### config.mk
export PLATFORM = ihp-sg13g2
export DESIGN_NAME = alu_share_arbiter_flat
export DESIGN_NICKNAME = d
export VERILOG_FILES = /design/src/rtl/alu_share_arbiter_pkg.sv /design/src/rtl/alu_share_arbiter_if.sv /design/src/rtl/alu_share_arbiter_round_robin_arbiter.sv /design/src/rtl/alu_share_arbiter.sv /design/src/flat_wrapper.sv
export SDC_FILE = /design/constraint.sdc
export NUM_CORES = 1
export LEC_CHECK = 0
export BUFFER_PORTS_ARGS = -buffer_cell sg13g2_buf_2
export CAP_MARGIN = 20
export CORE_MARGIN = 25
export CORE_UTILIZATION = 50
export CTS_CLUSTER_DIAMETER = 200
export DETAILED_ROUTE_END_ITERATION = 7
export PLACE_DENSITY = 0.88
export SLEW_MARGIN = 10
export SYNTH_ARGS = -nofsm -noshare
export SYNTH_HDL_FRONTEND = slang
export SYNTH_SLANG_ARGS = --single-unit
### constraint.sdc
create_clock -name clock -period 5.05 [get_ports clock]
set_clock_uncertainty 0.2 [all_clocks]
set_input_delay 1.01 -clock clock [delete_from_list [all_inputs] [get_ports clock]]
set_output_delay 1.01 -clock clock [all_outputs]
set_load 0.005 [all_outputs]
### src/rtl/alu_share_arbiter_pkg.sv
// Shared definitions for the ALU share arbiter: operator encoding, data word,
// requester tag type and the ALU datapath itself (a pure function, so the top
// level holds exactly one copy of it).
package alu_share_arbiter_pkg;

    typedef logic [31:0] int_t;

    typedef enum logic [2:0] {
        ADD = 3'd0,
        SUB = 3'd1,
        OR  = 3'd2
    } alu_operator_t;

    // Highest legal operator code; anything above it is flagged illegal.
    localparam alu_operator_t ALU_OPERATOR_LAST = OR;

    localparam int NUM_REQUESTERS_DEFAULT = 4;
    localparam int ID_WIDTH_DEFAULT       = $clog2(NUM_REQUESTERS_DEFAULT);

    typedef logic [ID_WIDTH_DEFAULT-1:0] requester_id_t;

    // The shared ALU. Arithmetic wraps modulo 2^32; illegal codes yield 0.
    function automatic int_t alu_execute(input alu_operator_t op, input int_t a, input int_t b);
        case (op)
            ADD:     return a + b;
            SUB:     return a - b;
            OR:      return a | b;
            default: return '0;
        endcase
    endfunction

    function automatic logic alu_is_illegal(input alu_operator_t op);
        return 3'(op) > 3'(ALU_OPERATOR_LAST);
    endfunction

endpackage

### src/rtl/alu_share_arbiter_if.sv
// Request/response bundle between the requesters/consumer and the arbiter.
//   master: requesters + response consumer (drive req_*, resp_ready)
//   slave : the arbiter (drives req_ready, resp_*)
interface alu_share_arbiter_if
    import alu_share_arbiter_pkg::*;
#(
    parameter int NUM_REQUESTERS = 4,
    parameter int ID_WIDTH       = $clog2(NUM_REQUESTERS)
);
    logic          [NUM_REQUESTERS-1:0] req_valid;
    logic          [NUM_REQUESTERS-1:0] req_ready;
    alu_operator_t [NUM_REQUESTERS-1:0] req_operator;
    int_t          [NUM_REQUESTERS-1:0] req_operand1;
    int_t          [NUM_REQUESTERS-1:0] req_operand2;

    logic                resp_valid;
    logic                resp_ready;
    logic [ID_WIDTH-1:0] resp_id;
    int_t                resp_result;
    logic                resp_illegal;

    modport master (
        output req_valid, req_operator, req_operand1, req_operand2, resp_ready,
        input  req_ready, resp_valid, resp_id, resp_result, resp_illegal
    );

    modport slave (
        input  req_valid, req_operator, req_operand1, req_operand2, resp_ready,
        output req_ready, resp_valid, resp_id, resp_result, resp_illegal
    );
endinterface

### src/rtl/alu_share_arbiter_round_robin_arbiter.sv
// Round-robin arbiter. Searches the request vector from rr_pointer upward,
// wrapping at NUM_REQUESTERS, and owns the pointer.
// Ports:
//   clock, reset_n : clock and async active-low reset
//   request        : pending requests
//   enable         : a grant may be issued this cycle
//   grant          : one-hot (or zero) grant, qualified by enable
//   grant_valid    : a grant is issued this cycle
//   grant_index    : index of the winning requester (meaningful with grant_valid)
module round_robin_arbiter #(
    parameter int NUM_REQUESTERS = 4,
    localparam int IW            = $clog2(NUM_REQUESTERS)
) (
    input  logic                      clock,
    input  logic                      reset_n,
    input  logic [NUM_REQUESTERS-1:0] request,
    input  logic                      enable,
    output logic [NUM_REQUESTERS-1:0] grant,
    output logic                      grant_valid,
    output logic [IW-1:0]             grant_index
);
    logic [IW-1:0] rr_pointer;
    logic [IW:0]   probe;
    logic          found;

    always_comb begin
        found       = 1'b0;
        grant_index = '0;
        probe       = '0;
        for (int k = 0; k < NUM_REQUESTERS; k++) begin
            // One spare bit so pointer + offset cannot overflow before the wrap.
            probe = {1'b0, rr_pointer} + (IW + 1)'(k);
            if (probe >= (IW + 1)'(NUM_REQUESTERS)) begin
                probe = probe - (IW + 1)'(NUM_REQUESTERS);
            end
            if (!found && request[probe[IW-1:0]]) begin
                found       = 1'b1;
                grant_index = probe[IW-1:0];
            end
        end
    end

    assign grant_valid = found && enable;
    assign grant       = grant_valid ? ({{(NUM_REQUESTERS-1){1'b0}}, 1'b1} << grant_index)
                                     : '0;

    always_ff @(posedge clock or negedge reset_n) begin
        if (!reset_n) begin
            rr_pointer <= '0;
        end else if (grant_valid) begin
            rr_pointer <= (grant_index == IW'(NUM_REQUESTERS - 1)) ? '0 : grant_index + 1'b1;
        end
    end
endmodule

### src/rtl/alu_share_arbiter.sv
// Shares one ALU among NUM_REQUESTERS requesters. One round-robin grant per
// cycle; the winner's operands go through the ALU in the grant cycle and the
// result lands in a single-entry response buffer tagged with the winner's ID.
// Ports:
//   clock, reset_n : clock and async active-low reset
//   bus (slave)    : req_valid/req_ready/req_operator/req_operand1/req_operand2
//                    per requester; resp_valid/resp_ready/resp_id/resp_result/
//                    resp_illegal toward the consumer
module alu_share_arbiter
    import alu_share_arbiter_pkg::*;
#(
    parameter int NUM_REQUESTERS = 4,
    parameter int ID_WIDTH       = $clog2(NUM_REQUESTERS)
) (
    input  logic                clock,
    input  logic                reset_n,
    alu_share_arbiter_if.slave  bus
);
    localparam int IW = $clog2(NUM_REQUESTERS);

    logic          slot_free;
    logic          grant_enable;
    logic          grant_valid;
    logic [IW-1:0] grant_index;
    alu_operator_t sel_operator;
    int_t          sel_operand1;
    int_t          sel_operand2;
    int_t          alu_result;
    logic          alu_illegal;

    // A retire and a new grant may share a cycle, so the slot counts as free
    // while the consumer is accepting. Gating with reset_n keeps req_ready low
    // for the whole reset window.
    assign slot_free    = !bus.resp_valid || bus.resp_ready;
    assign grant_enable = slot_free && reset_n;

    round_robin_arbiter #(
        .NUM_REQUESTERS(NUM_REQUESTERS)
    ) u_arbiter (
        .clock       (clock),
        .reset_n     (reset_n),
        .request     (bus.req_valid),
        .enable      (grant_enable),
        .grant       (bus.req_ready),
        .grant_valid (grant_valid),
        .grant_index (grant_index)
    );

    assign sel_operator = bus.req_operator[grant_index];
    assign sel_operand1 = bus.req_operand1[grant_index];
    assign sel_operand2 = bus.req_operand2[grant_index];

    assign alu_result  = alu_execute(sel_operator, sel_operand1, sel_operand2);
    assign alu_illegal = alu_is_illegal(sel_operator);

    always_ff @(posedge clock or negedge reset_n) begin
        if (!reset_n) begin
            bus.resp_valid   <= 1'b0;
            bus.resp_id      <= '0;
            bus.resp_result  <= '0;
            bus.resp_illegal <= 1'b0;
        end else if (grant_valid) begin
            bus.resp_valid   <= 1'b1;
            bus.resp_id      <= ID_WIDTH'(grant_index);
            bus.resp_result  <= alu_result;
            bus.resp_illegal <= alu_illegal;
        end else if (bus.resp_ready) begin
            bus.resp_valid   <= 1'b0;
        end
    end
endmodule
### src/flat_wrapper.sv
// flat-port wrapper written by rule: the top's interface ports become plain ports
module alu_share_arbiter_flat import alu_share_arbiter_pkg::*;
#(
    parameter int NUM_REQUESTERS = 4,
    parameter int ID_WIDTH       = $clog2(NUM_REQUESTERS)
)
  (clock, reset_n, bus_req_valid, bus_req_operator, bus_req_operand1, bus_req_operand2, bus_resp_ready, bus_req_ready, bus_resp_valid, bus_resp_id, bus_resp_result, bus_resp_illegal);
  alu_share_arbiter_if #(.NUM_REQUESTERS(NUM_REQUESTERS), .ID_WIDTH(ID_WIDTH)) bus_i ();
  input  logic clock;
  input  logic reset_n;
  input wire logic [$bits(bus_i.req_valid)-1:0] bus_req_valid;
  input wire logic [$bits(bus_i.req_operator)-1:0] bus_req_operator;
  input wire logic [$bits(bus_i.req_operand1)-1:0] bus_req_operand1;
  input wire logic [$bits(bus_i.req_operand2)-1:0] bus_req_operand2;
  input wire logic [$bits(bus_i.resp_ready)-1:0] bus_resp_ready;
  output wire logic [$bits(bus_i.req_ready)-1:0] bus_req_ready;
  output wire logic [$bits(bus_i.resp_valid)-1:0] bus_resp_valid;
  output wire logic [$bits(bus_i.resp_id)-1:0] bus_resp_id;
  output wire logic [$bits(bus_i.resp_result)-1:0] bus_resp_result;
  output wire logic [$bits(bus_i.resp_illegal)-1:0] bus_resp_illegal;
  assign bus_i.req_valid = bus_req_valid;
  assign bus_i.req_operator = bus_req_operator;
  assign bus_i.req_operand1 = bus_req_operand1;
  assign bus_i.req_operand2 = bus_req_operand2;
  assign bus_i.resp_ready = bus_resp_ready;
  assign bus_req_ready = bus_i.req_ready;
  assign bus_resp_valid = bus_i.resp_valid;
  assign bus_resp_id = bus_i.resp_id;
  assign bus_resp_result = bus_i.resp_result;
  assign bus_resp_illegal = bus_i.resp_illegal;
  alu_share_arbiter #(.NUM_REQUESTERS(NUM_REQUESTERS), .ID_WIDTH(ID_WIDTH)) u_core (.clock(clock), .reset_n(reset_n), .bus(bus_i));
endmodule
==> results.md, run 1 <==
- Status: finished, final reports clean
- Worst slew pin tran: 381.9 ps
- Peak VDD IR: 5551 µV
- Pins over their fanout limit: 0
- Routed WL per cell: 30.24 µm
- Final Power: 3.818 mW
- Synth Flop Type: dfrbpq_1
- R2R Setup Slk: 880 ps
- Slowest CP cell: mux4_1
- Die Width: 208.1 µm
- Initial Util: 0.5125
- Proportion of layout cells with a drive suffix above 1: 0.2841
- Tmin final: 4816 ps
- Core area: approximately 0.024 mm²
- Ant diodes: 0
- Final period util: 0.9536
- Crit-path cells: buf_2, mux2_1, o21ai_1, nor2_1, buf_8, buf_8, buf_1, mux4_1, nor2_1, nand4_1, nor4_1, mux2_1, nor3_1, or3_1, nand4_1, a221oi_1, o21ai_1, a21o_1, a221oi_1, mux2_1, or4_1
- Drt pass-1 iters: 5
- DR iter-0 viols: 520
- Syn_area_per_cell: 14.03 µm²
- Largest net degree at the start of global routing: 9
- Post-DRT Antenna Nets: 0
- Vias in the first global route: approximately 8100
- Clock tree buffer depth: 2
- Power per cell area: between 200 and 250 mW/mm²
- Total wire length: 37680 µm
- Non-Filler Instances: 1246
- R2r startpoint: u_core.u_arbiter.rr_pointer[1]
- Leakage: 646.6 nW
- Register area: 0.001862 mm²
- Worst Path Class, Setup: in2reg
- Total CTS buffers: 9
- First-pass GRT wire length: 55480 µm
- WL Metal3: 16890 µm
- Headroom to the max-slew limit: 0.8477
- Cell area after layout: 0.01567 mm²
- Worst R2R Path Depth: 20
- Hold Crit Class: reg2reg
- Antenna violations before repair: 0
- FMAX: 207.6 MHz
- Synth Instances: 891
- Area growth syn-to-layout: 25.32%
- Synth Net Count: around 1200
- HPWL Detailed: 33310 µm
- Unrepaired setup endpoints after global routing: no
- Depth of the worst hold-timing path: 2
- Worst-path clk slew: 30 ps
- Die area: 0.04332 mm²
- Dpl cells: around 1200
- Cell variety after synth: 37
- CP required: between 4000 and 5000 ps
- Metal4 wire length: 1236 µm
- Final setup fails: 0
- Gr usage total: 0.1115
- Critical path peak fanout: 8
- Reg-to-Reg End: u_core.bus.resp_result[31]
- DRT Metal2 WL: 19490 µm
- Max cap viols: 0
- Multi-input logic area: 0.009442 mm²
- Worst hold start: u_core.bus.resp_id[1]
- Hold endpoint: u_core.bus.resp_id[1]
- Post-synthesis xor/xnor area fraction: 0.08822
- Grt total ovfl: 0
- N_taps: 0
- Mapped cell area: 0.01250 mm²
- Worst path max stage delay: between 300 and 400 ps
- H-tree Lvls: 3
- Number of port buffers: 314
- Synth Register Bits: 38
- # rows: approximately 40
- Startpoint Class: input port
- Placer Congestion: 0.6247
- Critical Path Most Common Cell: mux2_1
- CTS tree: done
- Filler cells: 1284
- Die Ht: around 210 µm
- I/O Pins: 315
- Root Buffer: buf_8
- Cts hold-fix bufs: 0
- Total negative slack: 0 ps
- Largest family of logic cells by synthesized area: multiplexers
- Net count, final: 1521
- WP data arrival: 4670 ps
- Vias per cell: 6.277
- DRC: 0
- Post-synthesis mux area share: 0.2622
- Worst skew pair latency: about 170 ps
- Hold WS: 82.61 ps
- Dpl cell area: 0.01541 mm²
- Register area share after synthesis: 0.1489
- Hold Vio Cnt, Final: 0
- Area share of and/or/nand/nor cells after synthesis: 0.2445
- Synth warn: 1
- Compound-Gate Fraction of Synth Area: 0.1600
- # clock sinks: 38
- Fin. max-slew vios: 0
- CP endpoint kind: flop
- Via count: 7821
cells in the mapped netlist (9+ instances only):
| master | number | area, µm² |
|---|---|---|
| a21o_1 | 12 | 152.4 |
| a21oi_1 | 62 | 562.5 |
| a221oi_1 | 24 | 348.4 |
| a22oi_1 | 18 | 195.3 |
| and2_1 | 17 | 154.2 |
| buf_1 | 41 | 297.6 |
| buf_2 | 22 | 199.6 |
| buf_4 | 11 | 159.7 |
| dfrbpq_1 | 38 | 1862 |
| inv_1 | 66 | 359.3 |
| mux2_1 | 19 | 344.7 |
| mux4_1 | 77 | 2934 |
| nand2_1 | 68 | 493.5 |
| nand2b_1 | 19 | 172.4 |
| nand3_1 | 14 | 127.0 |
| nand4_1 | 11 | 119.8 |
| nor2_1 | 79 | 573.4 |
| nor2b_1 | 11 | 99.79 |
| nor3_1 | 39 | 353.8 |
| nor4_1 | 14 | 152.4 |
| o21ai_1 | 77 | 698.5 |
| or2_1 | 27 | 244.9 |
| or3_1 | 9 | 114.3 |
| xnor2_1 | 60 | 870.9 |
| xor2_1 | 16 | 232.2 |
routing by layer:
layer | track usage | vias up | part of all wire
Metal1 | - | 4039 | -
Metal2 | 0.2739 | 3544 | 0.52
Metal3 | 0.1812 | 234 | 0.45
Metal4 | 0.0005138 | 4 | 0.033
Metal5 | 0 | - | 0.0013
worst max-delay path by stage:
stage | slack, ps | from | endpoint
6_report | 230 | bus_req_valid[3] | u_core.bus.resp_result[31]
5_1_grt | 40 | bus_req_valid[3] | u_core.bus.resp_result[31]
4_1_cts | 210 | bus_req_valid[3] | u_core.bus.resp_result[31]
3_5_place_dp | 40 | bus_req_valid[3] | u_core.bus.resp_result[31]
3_3_place_gp | 150 | bus_req_valid[3] | u_core.bus.resp_result[31]
2_1_floorplan | 470 | bus_req_valid[3] | u_core.bus.resp_result[31]
timing repair:
| item | 4_1_cts | 5_1_grt |
|---|---|---|
| setup buffers | 0 | 5 |
| endpoints found under the hold margin | 0 | 0 |
| endpoints found under the setup margin | 0 | 1 |
| gates resized for setup | 0 | 1 |
cell usage in the layout (no fill, tap or decap), drive strengths merged:
| cell type | instances |
|---|---|
| and3 | 5 |
| nand2b | 19 |
| nor4 | 19 |
| nand3b | 6 |
| and2 | 17 |
| or4 | 6 |
| a21o | 13 |
| mux4 | 77 |
| nor2 | 80 |
| nand4 | 11 |
| nand3 | 14 |
| a22oi | 18 |
| inv | 68 |
| mux2 | 19 |
| o21ai | 77 |
| xnor2 | 60 |
| nor3 | 41 |
| or3 | 9 |
| nor2b | 11 |
| and4 | 5 |
| buf | 434 |
| or2 | 27 |
| nand2 | 68 |
| a21oi | 64 |
| dfrbpq | 38 |
| a221oi | 24 |
| xor2 | 16 |
layout make-up:
class / instances / share of cell area
Multi-Input combinational cell: 706 / 0.6025
Clock inverter: 2 / 0.0006947
Inverter: 66 / 0.02292
Sequential cell: 38 / 0.1188
Timing Repair Buffer: 425 / 0.2415
Clock buffer: 9 / 0.01355
where the power goes:
group | total [mW] | internal [mW] | switching [mW]
Sequential | 0.604 | 0.562 | 0.0416
Combinational | 3.00 | 1.45 | 1.55
Clock | 0.215 | 0.132 | 0.0824
Total | 3.82 | 2.15 | 1.67
stage by stage:
stage	utilization	setup slack, ps
floorplan	-	472.7
global placement	0.6315	147.0
detailed placement	0.6315	40.07
CTS	0.6407	210.0
global route	0.6423	37.48
finish	0.6423	234.1
cell families (layout without fill, tap and decap cells):
family / Yosys count / in the layout
AO/OA/AOI/OAI: 196 / 196
XOR/XNOR: 76 / 76
multiplexers: 96 / 96
flip-flops: 38 / 38
AND/OR/NAND/NOR: 338 / 338
buffers and inverters: 147 / 502
registers in the layout (all words and copies together) (netlist names):
name / cells
u_core.u_arbiter.rr_pointer: 2
u_core.bus.resp_illegal: 1
u_core.bus.resp_result: 32
u_core.bus.resp_valid: 1
u_core.bus.resp_id: 2
critical path: cells and delay by family:
| kind | cells | cell delay [ps] |
|---|---|---|
| mux | 4 | 870 |
| simple gates | 8 | 1440 |
| compound gates | 5 | 830 |
| buf+inv | 4 | 500 |
(Power assumes the default switching activity.)
==> run 2: changes to the inputs <==
--- a/config.mk
+++ b/config.mk
@@ -5,13 +5,15 @@
 export SDC_FILE = /design/constraint.sdc
 export NUM_CORES = 1
 export LEC_CHECK = 0
+export ABC_AREA = 1
 export BUFFER_PORTS_ARGS = -buffer_cell sg13g2_buf_2
 export CAP_MARGIN = 20
 export CORE_MARGIN = 25
 export CORE_UTILIZATION = 50
 export CTS_CLUSTER_DIAMETER = 200
 export DETAILED_ROUTE_END_ITERATION = 7
-export PLACE_DENSITY = 0.88
+export PLACE_DENSITY = 0.92
+export RECOVER_POWER = 50
 export SLEW_MARGIN = 10
 export SYNTH_ARGS = -nofsm -noshare
 export SYNTH_HDL_FRONTEND = slang
==> results.md, run 2 <==
- H-tree Lvls: 3 (unchanged)
- Non-Filler Instances: 1477 (was 1246)
- Synth top area share: 0.1876 (was 0.2346)
- Worst hold start: u_core.bus.resp_result[15] (was u_core.bus.resp_id[1])
- Grt total ovfl: 0 (unchanged)
- # clock sinks: 38 (unchanged)
- Hold endpoint: u_core.bus.resp_result[15] (was u_core.bus.resp_id[1])
- Total wire length: 38530 µm (was 37680 µm)
- Core area: 0.01907 mm² (was 0.02440 mm²)
- Largest Register: u_core.bus.resp_result (unchanged)
- Die area: 0.03645 mm² (was 0.04332 mm²)
- Final period util: 1.084 (was 0.9536)
- Max cap viols: 0 (unchanged)
- Synth warn: 1 (unchanged)
- Die Width: 190.9 µm (was 208.1 µm)
- Hold Crit Class: reg2reg (unchanged)
- Die Ht: 190.9 µm (was 208.1 µm)
- Startpoint Class: input port (unchanged)
- Placer Congestion: 0.6127 (was 0.6247)
- Vias per cell: 5.900 (was 6.277)
- Synth Instances: 916 (was 891)
- DRC: 0 (unchanged)
- Proportion of layout cells with a drive suffix above 1: 0.2925 (was 0.2841)
- Cell variety after synth: 32 (was 37)
- CP endpoint kind: flop (unchanged)
- Pins over their fanout limit: 0 (unchanged)
- Register area share after synthesis: 0.1876 (was 0.1489)
- Largest net degree at the start of global routing: 9 (unchanged)
- Cts hold-fix bufs: 0 (unchanged)
- FMAX: 182.7 MHz (was 207.6 MHz)
- Number of port buffers: 314 (unchanged)
- Hold Vio Cnt, Final: 0 (unchanged)
- Most common cell after layout, fill and taps aside: buf_1 (was buf_2)
- Area growth syn-to-layout: 49.46% (was 25.32%)
- Cell area after layout: 0.01484 mm² (was 0.01567 mm²)
- Syn_area_per_cell: 10.84 µm² (was 14.03 µm²)
- Setup WS post-layout: -422.5 ps (was 234.1 ps)
- DR iter-0 viols: 706 (was 520)
- WP data arrival: 5310 ps (was 4670 ps)
- Routed WL per cell: 26.09 µm (was 30.24 µm)
- Post-DRT Antenna Nets: 0 (unchanged)
- Total CTS buffers: 9 (unchanged)
- Yosys top cell by area: dfrbpq_1 (was mux4_1)
- Headroom to the max-slew limit: 0.8551 (was 0.8477)
- Largest delay contributor family on the critical path: simple AND/OR/NAND/NOR gates (unchanged)
- Max FFs per register: 32 (unchanged)
- Depth of the worst hold-timing path: 2 (unchanged)
- Dpl cell area: 0.01354 mm² (was 0.01541 mm²)
- Synth top area cells: dfrbpq_1, a22oi_1, nand2_1, a21oi_1, inv_1 (was mux4_1, dfrbpq_1, xnor2_1, o21ai_1, nor2_1)
- Crit path buf inv count: 5 (was 4)
- Worst R2R Path Depth: 51 (was 20)
- HPWL Detailed: 30630 µm (was 33310 µm)
- Dpl cells: 1358 (was 1230)
- Fin. max-slew vios: 0 (unchanged)
- Most common cell in the netlist: nand2_1 (was nor2_1)
- N_taps: 0 (unchanged)
- CP required: 4890 ps (was 4900 ps)
- Antenna violations before repair: 0 (unchanged)
- Failing checks: negative setup slack
- Synth Register Bits: 38 (unchanged)
- Mapped cell area: 0.009930 mm² (was 0.01250 mm²)
- R2R Setup Slk: -100 ps (was 880 ps)
- Drt pass-1 iters: 5 (unchanged)
- Most frequent cells in the layout: buf_1, buf_2, nand2_1 (was buf_2, buf_1, nor2_1)
- CTS tree: done (unchanged)
- # rows: 36 (was 41)
- Net count, final: 1752 (was 1521)
- First-pass GRT wire length: 54780 µm (was 55480 µm)
- Critical Path Most Common Cell: nand2_2 (was mux2_1)
- Tmin final: 5472 ps (was 4816 ps)
- Worst slew pin tran: 363.3 ps (was 381.9 ps)
- Status: finished, violations left (was finished, final reports clean)
- Synth top cells by count: nand2_1, a22oi_1, inv_1 (was nor2_1, mux4_1, o21ai_1)
- Slowest CP cell: nand3_1 (was mux4_1)
- Clock tree buffer depth: 2 (unchanged)
- Initial Util: 0.5206 (was 0.5125)
- R2r startpoint: u_core.u_arbiter.rr_pointer[0] (was u_core.u_arbiter.rr_pointer[1])
- Worst Path Class, Setup: in2reg (unchanged)
- Via count: 8715 (was 7821)
- Worst skew pair latency: 170 ps (about the same)
- Root Buffer: buf_8 (unchanged)
- Levels on crit path: 49 (was 21)
- Final setup fails: 12 (was 0)
- Worst-path clk slew: 30 ps (about the same)
- Critical path peak fanout: 7 (was 8)
- Synth Net Count: 1191 (was 1166)
- Synth Flop Type: dfrbpq_1 (unchanged)
- Ant diodes: 0 (unchanged)
- Largest regs: u_core.bus.resp_result (32), u_core.bus.resp_id (2), u_core.u_arbiter.rr_pointer (2) (unchanged)
- Reg-to-Reg End: u_core.bus.resp_result[31] (unchanged)
- Worst path max stage delay: 220 ps (was 330 ps)
- Vias in the first global route: 7957 (was 8059)
- Gr usage total: 0.1311 (was 0.1115)
- I/O Pins: 315 (unchanged)
- Unrepaired setup endpoints after global routing: yes (was no)
run 2: stage by stage:
stage	setup slack, ps	TNS, ps	util	hold WS, ps
3_3_place_gp	-27.10	-48.16	0.7100	80.66
6_report	-422.5	-2956	0.7782	95.28
5_1_grt	-769.9	-7526	0.7782	109.2
4_1_cts	-37.18	-51.30	0.7615	91.81
3_5_place_dp	-255.7	-1243	0.7100	83.51
2_1_floorplan	235.3	0	-	74.74
run 2: worst max-delay path by stage:
stage | startpoint | endpoint | slack (ps)
floorplan | bus_req_valid[2] | u_core.bus.resp_result[31] | 240
global placement | bus_req_valid[2] | u_core.bus.resp_result[31] | -30
detailed placement | bus_req_valid[1] | u_core.bus.resp_result[31] | -260
CTS | bus_req_valid[0] | u_core.bus.resp_result[31] | -40
global route | bus_req_valid[1] | u_core.bus.resp_result[28] | -770
finish | bus_req_valid[2] | u_core.bus.resp_result[31] | -420
run 2: worst min-delay path: stages (launching register included):
cell      delay [ps]
dfrbpq_1         170
inv_1             40
a22oi_1           50
run 2: routing by layer:
layer   wire, µm  GRT usage
Metal5        34          0
Metal4      3542   0.005015
Metal2     19330     0.3430
Metal3     15620     0.1939
run 2: final cells by class:
class | count | area, µm²
multi-input combinational | 714 | 7083
timing repair buffer | 601 | 5008
fill | 854 | 4231
sequential | 38 | 1862
inverter | 113 | 665.9
clock buffer | 9 | 212.3
clock inverter | 2 | 10.89
run 2: what timing repair did:
| action | 4_1_cts | 5_1_grt |
|---|---|---|
| setup buffers | 79 | 40 |
| resized for setup | 37 | 42 |
| endpoints found under the setup margin | 4 | 14 |
| cloned | 0 | 0 |
| pin swaps | 17 | 43 |
run 2: cells by family after synthesis:
logic type / after synthesis / share of synthesized area
simple gates: 444 / 0.3894
compound gates: 234 / 0.2501
buf+inv: 164 / 0.1203
flops: 38 / 0.1876
xor+xnor: 36 / 0.05265
Power of run 2 is not shown: default switching activity piles up to over one toggle a cycle in this logic, so the estimate is an artifact.
==> run 3: changes to the inputs <==
--- a/config.mk
+++ b/config.mk
@@ -13,7 +13,6 @@
 export CTS_CLUSTER_DIAMETER = 200
 export DETAILED_ROUTE_END_ITERATION = 7
 export PLACE_DENSITY = 0.92
-export RECOVER_POWER = 50
 export SLEW_MARGIN = 10
 export SYNTH_ARGS = -nofsm -noshare
 export SYNTH_HDL_FRONTEND = slang
==> results.md, run 3 (synthesized netlist as in run 2, its figures left out) <==
- Ant diodes: 0 (unchanged)
- Startpoint Class: input port (unchanged)
- Worst skew pair latency: 170 ps (about the same)
- Largest regs: u_core.bus.resp_result (32), u_core.bus.resp_id (2), u_core.u_arbiter.rr_pointer (2) (unchanged)
- # rows: 36 (unchanged)
- Vias in the first global route: 7957 (unchanged)
- Worst R2R Path Depth: 51 (unchanged)
- Total negative slack: -2962 ps (was -2956 ps)
- Unrepaired setup endpoints after global routing: yes (unchanged)
- DRT Metal2 WL: 19350 µm (was 19330 µm)
- Number of port buffers: 314 (unchanged)
- N_taps: 0 (unchanged)
- Area growth syn-to-layout: 50.14% (was 49.46%)
- DR iter-0 viols: 710 (was 706)
- Setup WS post-layout: -427.3 ps (was -422.5 ps)
- R2R Setup Slk: -100 ps (about the same)
- Metal4 wire length: 3462 µm (was 3542 µm)
- Pins over their fanout limit: 0 (unchanged)
- Depth of the worst hold-timing path: 2 (unchanged)
- DRC: 0 (unchanged)
- Placer Congestion: 0.6127 (unchanged)
- Proportion of layout cells with a drive suffix above 1: 0.3175 (was 0.2925)
- Reg-to-Reg End: u_core.bus.resp_result[31] (unchanged)
- Slowest CP cell: nand3_1 (unchanged)
- Antenna violations before repair: 0 (unchanged)
- Multi-input logic area: 0.007083 mm² (unchanged)
- Hold Vio Cnt, Final: 0 (unchanged)
- Hold endpoint: u_core.bus.resp_result[15] (unchanged)
- Largest Register: u_core.bus.resp_result (unchanged)
- Status: finished, violations left (unchanged)
- # clock sinks: 38 (unchanged)
- Tmin final: 5477 ps (was 5472 ps)
- Post-DRT Antenna Nets: 0 (unchanged)
- H-tree Lvls: 3 (unchanged)
- R2r startpoint: u_core.u_arbiter.rr_pointer[0] (unchanged)
- Worst-path clk slew: 30 ps (about the same)
- Worst hold start: u_core.bus.resp_result[15] (unchanged)
- Die area: 0.03645 mm² (unchanged)
- CTS tree: done (unchanged)
- Worst slew pin tran: 359.4 ps (was 363.3 ps)
- Total wire length: 38550 µm (was 38530 µm)
- Fin. max-slew vios: 0 (unchanged)
- Critical Path Most Common Cell: nand2_2 (unchanged)
- WP data arrival: 5320 ps (was 5310 ps)
- CP endpoint kind: flop (unchanged)
- Vias per cell: 5.898 (was 5.900)
- Gr usage total: 0.1311 (unchanged)
- Register area: 0.001862 mm² (unchanged)
- I/O Pins: 315 (unchanged)
- Clock tree buffer depth: 2 (unchanged)
- Total CTS buffers: 9 (unchanged)
- Routed WL per cell: 26.10 µm (was 26.09 µm)
- Final setup fails: 12 (unchanged)
- Initial Util: 0.5206 (unchanged)
- Via count: 8711 (was 8715)
- Worst Path Class, Setup: in2reg (unchanged)
- Dpl cell area: 0.01354 mm² (unchanged)
- WL Metal3: 15710 µm (was 15620 µm)
- Net count, final: 1752 (unchanged)
- Most frequent cells in the layout: buf_2, buf_1, nand2_1 (was buf_1, buf_2, nand2_1)
- Grt total ovfl: 0 (unchanged)
- Root Buffer: buf_8 (unchanged)
- Largest net degree at the start of global routing: 9 (unchanged)
- Die Width: 190.9 µm (unchanged)
- Final period util: 1.085 (was 1.084)
- Worst path max stage delay: 210 ps (was 220 ps)
- Failing checks: negative setup slack (unchanged)
- Core area: 0.01907 mm² (unchanged)
- Headroom to the max-slew limit: 0.8567 (was 0.8551)
- Cell area after layout: 0.01491 mm² (was 0.01484 mm²)
- First-pass GRT wire length: 54780 µm (unchanged)
- HPWL Detailed: 30630 µm (unchanged)
- Drt pass-1 iters: 5 (unchanged)
- Max FFs per register: 32 (unchanged)
- CP required: 4890 ps (about the same)
- Most common cell after layout, fill and taps aside: buf_2 (was buf_1)
- Hold Crit Class: reg2reg (unchanged)
- Filler cells: 833 (was 854)
- FMAX: 182.6 MHz (was 182.7 MHz)
- Critical path peak fanout: 7 (unchanged)
- Die Ht: 190.9 µm (unchanged)
- Max cap viols: 0 (unchanged)
run 3: worst max-delay path by stage:
stage,slack [ps],depth (start not counted),endpoint,start
global placement,-30,49,u_core.bus.resp_result[31],bus_req_valid[2]
floorplan,240,52,u_core.bus.resp_result[31],bus_req_valid[2]
finish,-430,49,u_core.bus.resp_result[31],bus_req_valid[2]
detailed placement,-260,51,u_core.bus.resp_result[31],bus_req_valid[1]
CTS,-40,47,u_core.bus.resp_result[31],bus_req_valid[0]
global route,-770,50,u_core.bus.resp_result[28],bus_req_valid[1]
run 3: metal layers:
metal,up-vias,GRT usage,share of wire
Metal1,4266,-,-
Metal2,3871,0.3430,0.50
Metal3,572,0.1939,0.41
Metal4,2,0.005015,0.090
Metal5,-,0,0.00052
run 3: repair_timing:
action / CTS / global route
setup buffers: 79 / 40
hold buffers: 0 / 0
gates resized for setup: 37 / 42
pin swaps: 17 / 43
setup endpoints to repair: 4 / 14
run 3: worst max-delay path, delay by kind of cell:
kind                   cells  cell delay [ps]
AND/OR/NAND/NOR           40             3340
buffers and inverters      5              520
XOR/XNOR                   1              160
AO/OA/AOI/OAI              3              300
run 3: final cells by class:
class	count	area share
Timing Repair Buffer	601	0.3404
Clock buffer	9	0.01424
Clock inverter	2	0.0007302
Multi-Input combinational cell	714	0.4751
Inverter	113	0.04466
Sequential cell	38	0.1249
run 3: per-stage QoR:
| stage | hold slack (ps) | util | instances | setup slack (ps) |
|---|---|---|---|---|
| after global placement | 80.66 | 0.7100 | 1358 | -27.10 |
| final | 96.55 | 0.7817 | 1477 | -427.3 |
| after global routing | 111.7 | 0.7817 | 1477 | -769.9 |
| after floorplan | 74.74 | - | 916 | 235.3 |
| after CTS | 91.81 | 0.7615 | 1448 | -37.18 |
| after detailed placement | 83.51 | 0.7100 | 1358 | -255.7 |
Power of run 3 is left out for the same reason.
